## src/rtl/serial_adder_if.sv

```systemverilog
// -----------------------------------------------------------------------------
// serial_adder_if
//   Handshake bundle for the bit-serial adder.
//
//   Upstream (operand) side:
//     in_valid   operand pair and cin are valid
//     in_ready   adder can accept an operand pair
//     a, b       WIDTH-bit operands
//     cin        carry into bit 0
//   Downstream (result) side:
//     out_valid  sum/cout are valid
//     out_ready  consumer accepts the result
//     sum        WIDTH-bit sum, a+b+cin truncated
//     cout       carry out of the MSB
//     ovf        signed overflow flag (present only with SERIAL_ADDER_OVF_EN)
//   Status:
//     busy       high while bits are being shifted through the full adder
//
//   Modports: slave = the adder, master = the party driving operands and
//   consuming results.
// -----------------------------------------------------------------------------
interface serial_adder_if #(
    parameter int WIDTH = 8
);
    logic             in_valid;
    logic             in_ready;
    logic [WIDTH-1:0] a;
    logic [WIDTH-1:0] b;
    logic             cin;
    logic             out_valid;
    logic             out_ready;
    logic [WIDTH-1:0] sum;
    logic             cout;
    logic             busy;
`ifdef SERIAL_ADDER_OVF_EN
    logic             ovf;

    modport slave (
        input  in_valid, a, b, cin, out_ready,
        output in_ready, out_valid, sum, cout, busy, ovf
    );

    modport master (
        output in_valid, a, b, cin, out_ready,
        input  in_ready, out_valid, sum, cout, busy, ovf
    );
`else
    modport slave (
        input  in_valid, a, b, cin, out_ready,
        output in_ready, out_valid, sum, cout, busy
    );

    modport master (
        output in_valid, a, b, cin, out_ready,
        input  in_ready, out_valid, sum, cout, busy
    );
`endif
endinterface

```

## src/rtl/serial_adder.sv

```systemverilog
// -----------------------------------------------------------------------------
// serial_adder
//   Bit-serial WIDTH-bit adder: one full-adder cell plus a registered carry,
//   consuming one bit per clock, LSB first. Operands arrive over a valid/ready
//   handshake, the registered sum and carry-out leave over another.
//
//   Parameters:
//     WIDTH      operand/sum width, 2..32
//   Ports:
//     clk        rising-edge clock
//     rst        synchronous active-high reset
//     bus        serial_adder_if.slave (in_valid/in_ready/a/b/cin,
//                out_valid/out_ready/sum/cout, busy[, ovf])
//
//   Optional feature, macro SERIAL_ADDER_OVF_EN:
//     adds bus.ovf, the two's-complement overflow flag (carry into MSB XOR
//     carry out of MSB), captured on the last shift edge.
//
//   Timing: out_valid rises exactly WIDTH edges after the accepting edge;
//   result is held under backpressure; after the output handshake the block
//   returns to IDLE, so in_ready is seen one cycle later.
// -----------------------------------------------------------------------------
module serial_adder #(
    parameter int WIDTH = 8
) (
    input logic           clk,
    input logic           rst,
    serial_adder_if.slave bus
);
    localparam int              CNT_W    = (WIDTH > 1) ? $clog2(WIDTH) : 1;
    localparam logic [CNT_W-1:0] CNT_LAST = CNT_W'(WIDTH - 1);

    typedef enum logic [1:0] {
        IDLE  = 2'd0,
        SHIFT = 2'd1,
        DONE  = 2'd2
    } state_t;

    state_t state;
    state_t state_next;

    logic [WIDTH-1:0] a_sr;
    logic [WIDTH-1:0] b_sr;
    logic [WIDTH-1:0] sum_r;
    logic             carry;
    logic             cout_r;
    logic [CNT_W-1:0] cnt;

    logic             bit_sum;
    logic             bit_carry;
    logic             last;

    logic             in_ready;
    logic             out_valid;
    logic             busy;

    function automatic logic majority(input logic x, input logic y, input logic z);
        return (x & y) | (x & z) | (y & z);
    endfunction

    // Single full-adder cell working on the current LSBs and the carry register.
    assign bit_sum   = a_sr[0] ^ b_sr[0] ^ carry;
    assign bit_carry = majority(a_sr[0], b_sr[0], carry);
    assign last      = (cnt == CNT_LAST);

    always_ff @(posedge clk) begin
        if (rst) begin
            state <= IDLE;
        end else begin
            state <= state_next;
        end
    end

    always_comb begin
        state_next = state;
        in_ready   = 1'b0;
        out_valid  = 1'b0;
        busy       = 1'b0;
        case (state)
            IDLE: begin
                in_ready = 1'b1;
                if (bus.in_valid) begin
                    state_next = SHIFT;
                end
            end
            SHIFT: begin
                busy = 1'b1;
                if (last) begin
                    state_next = DONE;
                end
            end
            DONE: begin
                out_valid = 1'b1;
                // No same-cycle restart: IDLE is always visited after a result.
                if (bus.out_ready) begin
                    state_next = IDLE;
                end
            end
            default: begin
                state_next = IDLE;
            end
        endcase
    end

`ifdef SERIAL_ADDER_OVF_EN
    logic ovf_r;
`endif

    always_ff @(posedge clk) begin
        if (rst) begin
            a_sr   <= '0;
            b_sr   <= '0;
            sum_r  <= '0;
            carry  <= 1'b0;
            cout_r <= 1'b0;
            cnt    <= '0;
`ifdef SERIAL_ADDER_OVF_EN
            ovf_r  <= 1'b0;
`endif
        end else begin
            case (state)
                IDLE: begin
                    if (bus.in_valid) begin
                        a_sr  <= bus.a;
                        b_sr  <= bus.b;
                        carry <= bus.cin;
                        cnt   <= '0;
                    end
                end
                SHIFT: begin
                    a_sr  <= a_sr >> 1;
                    b_sr  <= b_sr >> 1;
                    carry <= bit_carry;
                    // Sum bits enter at the MSB so that after WIDTH shifts
                    // bit 0 of the result has reached position 0.
                    sum_r <= {bit_sum, sum_r[WIDTH-1:1]};
                    if (last) begin
                        cout_r <= bit_carry;
`ifdef SERIAL_ADDER_OVF_EN
                        // carry currently holds the carry into the MSB.
                        ovf_r  <= carry ^ bit_carry;
`endif
                    end else begin
                        cnt <= cnt + 1'b1;
                    end
                end
                default: begin
                end
            endcase
        end
    end

    assign bus.in_ready  = in_ready;
    assign bus.out_valid = out_valid;
    assign bus.busy      = busy;
    assign bus.sum       = sum_r;
    assign bus.cout      = cout_r;
`ifdef SERIAL_ADDER_OVF_EN
    assign bus.ovf       = ovf_r;
`endif

endmodule
```

## src/flat_wrapper.sv

```systemverilog
// flat-port wrapper written by rule: the top's interface ports become plain ports
module serial_adder_flat 
#(
    parameter int WIDTH = 8
)
  (clk, rst, bus_in_valid, bus_a, bus_b, bus_cin, bus_out_ready, bus_in_ready, bus_out_valid, bus_sum, bus_cout, bus_busy);
  serial_adder_if #(.WIDTH(WIDTH)) bus_i ();
  input logic clk;
  input logic rst;
  input wire logic [$bits(bus_i.in_valid)-1:0] bus_in_valid;
  input wire logic [$bits(bus_i.a)-1:0] bus_a;
  input wire logic [$bits(bus_i.b)-1:0] bus_b;
  input wire logic [$bits(bus_i.cin)-1:0] bus_cin;
  input wire logic [$bits(bus_i.out_ready)-1:0] bus_out_ready;
  output wire logic [$bits(bus_i.in_ready)-1:0] bus_in_ready;
  output wire logic [$bits(bus_i.out_valid)-1:0] bus_out_valid;
  output wire logic [$bits(bus_i.sum)-1:0] bus_sum;
  output wire logic [$bits(bus_i.cout)-1:0] bus_cout;
  output wire logic [$bits(bus_i.busy)-1:0] bus_busy;
  assign bus_i.in_valid = bus_in_valid;
  assign bus_i.a = bus_a;
  assign bus_i.b = bus_b;
  assign bus_i.cin = bus_cin;
  assign bus_i.out_ready = bus_out_ready;
  assign bus_in_ready = bus_i.in_ready;
  assign bus_out_valid = bus_i.out_valid;
  assign bus_sum = bus_i.sum;
  assign bus_cout = bus_i.cout;
  assign bus_busy = bus_i.busy;
  serial_adder #(.WIDTH(WIDTH)) u_core (.clk(clk), .rst(rst), .bus(bus_i));
endmodule
```

## config.mk

```make
export PLATFORM = ihp-sg13g2
export DESIGN_NAME = serial_adder_flat
export DESIGN_NICKNAME = d
export VERILOG_FILES = /design/src/rtl/serial_adder_if.sv /design/src/rtl/serial_adder.sv /design/src/flat_wrapper.sv
export SDC_FILE = /design/constraint.sdc
export NUM_CORES = 1
export LEC_CHECK = 0
export ABC_AREA = 1
export BUFFER_PORTS_ARGS = -buffer_cell sg13g2_buf_2
export CORE_AREA = 25 25 99 102
export CTS_CLUSTER_SIZE = 8
export DETAILED_ROUTE_END_ITERATION = 6
export DIE_AREA = 0 0 124 127
export PLACE_DENSITY = 0.76
export SKIP_CTS_REPAIR_TIMING = 1
export SLEW_MARGIN = 10
export SYNTH_ARGS = -nofsm -noshare
export SYNTH_HDL_FRONTEND = slang
export SYNTH_SLANG_ARGS = --single-unit
```

## constraint.sdc

```tcl
create_clock -name clk -period 0.8 [get_ports clk]
set_input_delay 0.12 -clock clk [delete_from_list [all_inputs] [get_ports clk]]
set_output_delay 0.12 -clock clk [all_outputs]
set_load 0.01 [all_outputs]
```

==> metrics.txt <==
CP Buf/Inv Count 3; dpl ws -0.0649 ns; die extent in y 127 um; worst r2r src u_core.state[1]; actual slew at the worst max-slew pin 0.190 ns; Worst Path Arrival 1.00 ns; dpl hpwl 4340 um; total leakage power 111 nW; DRC viols 0; largest net degree at the start of global routing 9; IO Pins 33; clock buffer count from CTS 9; CTS Buffer Depth 2; Total GRT Usage 0.0504; CP endpoint u_core.b_sr[2]; CTS clk-pin slew, worst paths 0.04 ns; Fin Clk Skew 0.00542 ns; register bit total from synthesis 31; sequential cell area 1520 um2; Layout fillers 241; initial cell density of the core 0.542; CTS tree done; critical path depth 7; PD cells 891 nW/um2; nets 291; delay-heaviest family, CP buffers and inverters; synth unique cells 20; die width 124 um; Worst path most repeated cell nand2_2; Worst Setup End Kind flip-flop; area post-placement 3450 um2; vias post-DR 1471; # rows 19; r2r setup slk -0.11 ns; R2R depth 7; Max VDD drop 5.61 mV; htree depth 3; Clock Latency Late Sink 0.22 ns; crit share post-route 1.14; violated checks negative setup slack; commonest non-fill, non-tap cells in the layout 37 x buf_2, 31 x tiehi, 29 x dfrbpq_1; Avg Cell Area, Syn 17.1 um2; slowest cell delay on critical path 0.19 ns; fmax 1.10 GHz; DRT antenna net count 0; Placer Congestion 0.495; Core Region 5270 um2; max-cap violation count 0; layout cell share with drive strength beyond 1 0.342; Crit Path Category flip-flop to flip-flop; post-route minimum period 0.913 ns; clk sink count 31; antenna cells 0; setup TNS -2.08 ns; Synth Instances 167; Multi-input gate area 1120 um2; slowest cell on the critical path dfrbpq_2; Worst setup SP type flip-flop; worst min path class input port to flip-flop; DRT Pass-1 Iters 4; total routed wirelength 5930 um; status complete, but fails checks; leading cell type in the layout, fill and taps excluded buf_2; DR WL/cell 22.0 um; Reg-to-Reg End u_core.b_sr[2]; Buffers on Ports 32; Cell Chain, Critical Path inv_4 > nand2_2 > nand2_2 > buf_8 > buf_16 > o21ai_1 > a21oi_1; max-fanout violation count 0; Pins Over Slew Limit 0; critical-path maximum fanout 7; RSZ-0062 raised after global routing true; DR WL Metal3 2240 um; Metal2 WL 3420 um; vias in the first global route 1383; clock root buffer master buf_4; setup ws final -0.113 ns; synthesized area 2860 um2; register area share after synthesis 0.531; worst setup path startpoint u_core.state[1]; die area 15700 um2; drt via density 5.47; final hold vios 0; TAP cells 0; total grt overflow 0; routed wl Metal4 261 um; Final setup viols 31; Max transition margin 0.924; DR iter-0 viols 95; post-route cell area 3950 um2; yosys warns 1; first-pass GRT wire length 8620 um; Worst Path Required 0.89 ns; initial antenna violation count 0; post-synthesis to final-layout area growth 38.3%
## registers in the layout, indices dropped and copies added, names as in the netlist
| register | count |
|---|---|
| u_core.carry | 1 |
| u_core.b_sr | 8 |
| u_core.cnt | 3 |
| u_core.bus.cout | 1 |
| u_core.a_sr | 8 |
| u_core.state | 2 |
| u_core.bus.sum | 8 |
## cells in the mapped netlist
library cell,number,area share
nor2_1,10,0.025
nand2b_1,1,0.0032
nand2_2,2,0.0076
xor2_1,1,0.0051
buf_4,3,0.015
nand3_1,2,0.0063
tiehi,1,0.0025
buf_16,1,0.016
buf_2,2,0.0063
a22oi_1,2,0.0076
nand2_1,9,0.023
a21oi_2,11,0.056
a21oi_1,30,0.095
inv_1,12,0.023
nor2b_1,14,0.044
buf_8,4,0.033
nor3_1,3,0.0095
o21ai_1,27,0.086
inv_4,1,0.0038
dfrbpq_1,31,0.53
## where the power goes
group | internal (mW) | switching (mW) | total, mW
sequential | 2.23 | 0.0424 | 2.27
combinational | 0.261 | 0.228 | 0.489
clock | 0.414 | 0.352 | 0.766
## how the worst min path moves through the flow
stage / from / depth (start not counted) / to
after floorplan: rst / 1 / u_core.cnt[1]
final: bus_a[7] / 3 / u_core.a_sr[7]
after global routing: bus_a[2] / 3 / u_core.a_sr[2]
after CTS: bus_a[7] / 3 / u_core.a_sr[7]
after detailed placement: u_core.cnt[2] / 2 / u_core.cnt[2]
after global placement: u_core.cnt[2] / 2 / u_core.cnt[2]
## final cells by class
cell class,count,share of cell area
clock inverter,1,0.00138
sequential,31,0.385
inverter,13,0.0207
multi-input combinational,112,0.284
tie,31,0.0569
timing repair buffer,72,0.219
clock buffer,9,0.0330
## metrics by stage
stage               cells  utilization  total power [mW]  hold slack, ns
floorplan             197            -              2.53           0.173
global placement      248        0.655              2.64           0.279
detailed placement    248        0.655              2.66           0.279
CTS                   258        0.681              3.42          0.0892
global route          269        0.750              3.68          0.0777
finish                269        0.750              3.52          0.0966
## per-layer routing
| metal | vias up | part of all wire | global-route usage |
|---|---|---|---|
| Metal2 | 653 | 0.58 | 0.140 |
| Metal3 | 53 | 0.38 | 0.0689 |
| Metal1 | 765 | - | - |
| Metal4 | 0 | 0.044 | 0.00238 |
| Metal5 | - | 0 | 0 |
## cells by family (layout without fill, tap and decap cells)
logic type                after synthesis  in the layout  synth area share
AOI/OAI and AO/OA                      70             70             0.244
and+or+nand+nor                        41             41             0.119
DFF                                    31             31             0.531
buffers and inverters                  23             95            0.0971
other                                   1             31           0.00254
xor gates and xnor gates                1              1           0.00508
## tightest hold or removal path: cells and delay by family
kind,cells,cell delay [ns]
compound gates,1,0.07
buf+inv,1,0.06
simple gates,1,0.04
(Power assumes the default switching activity.)
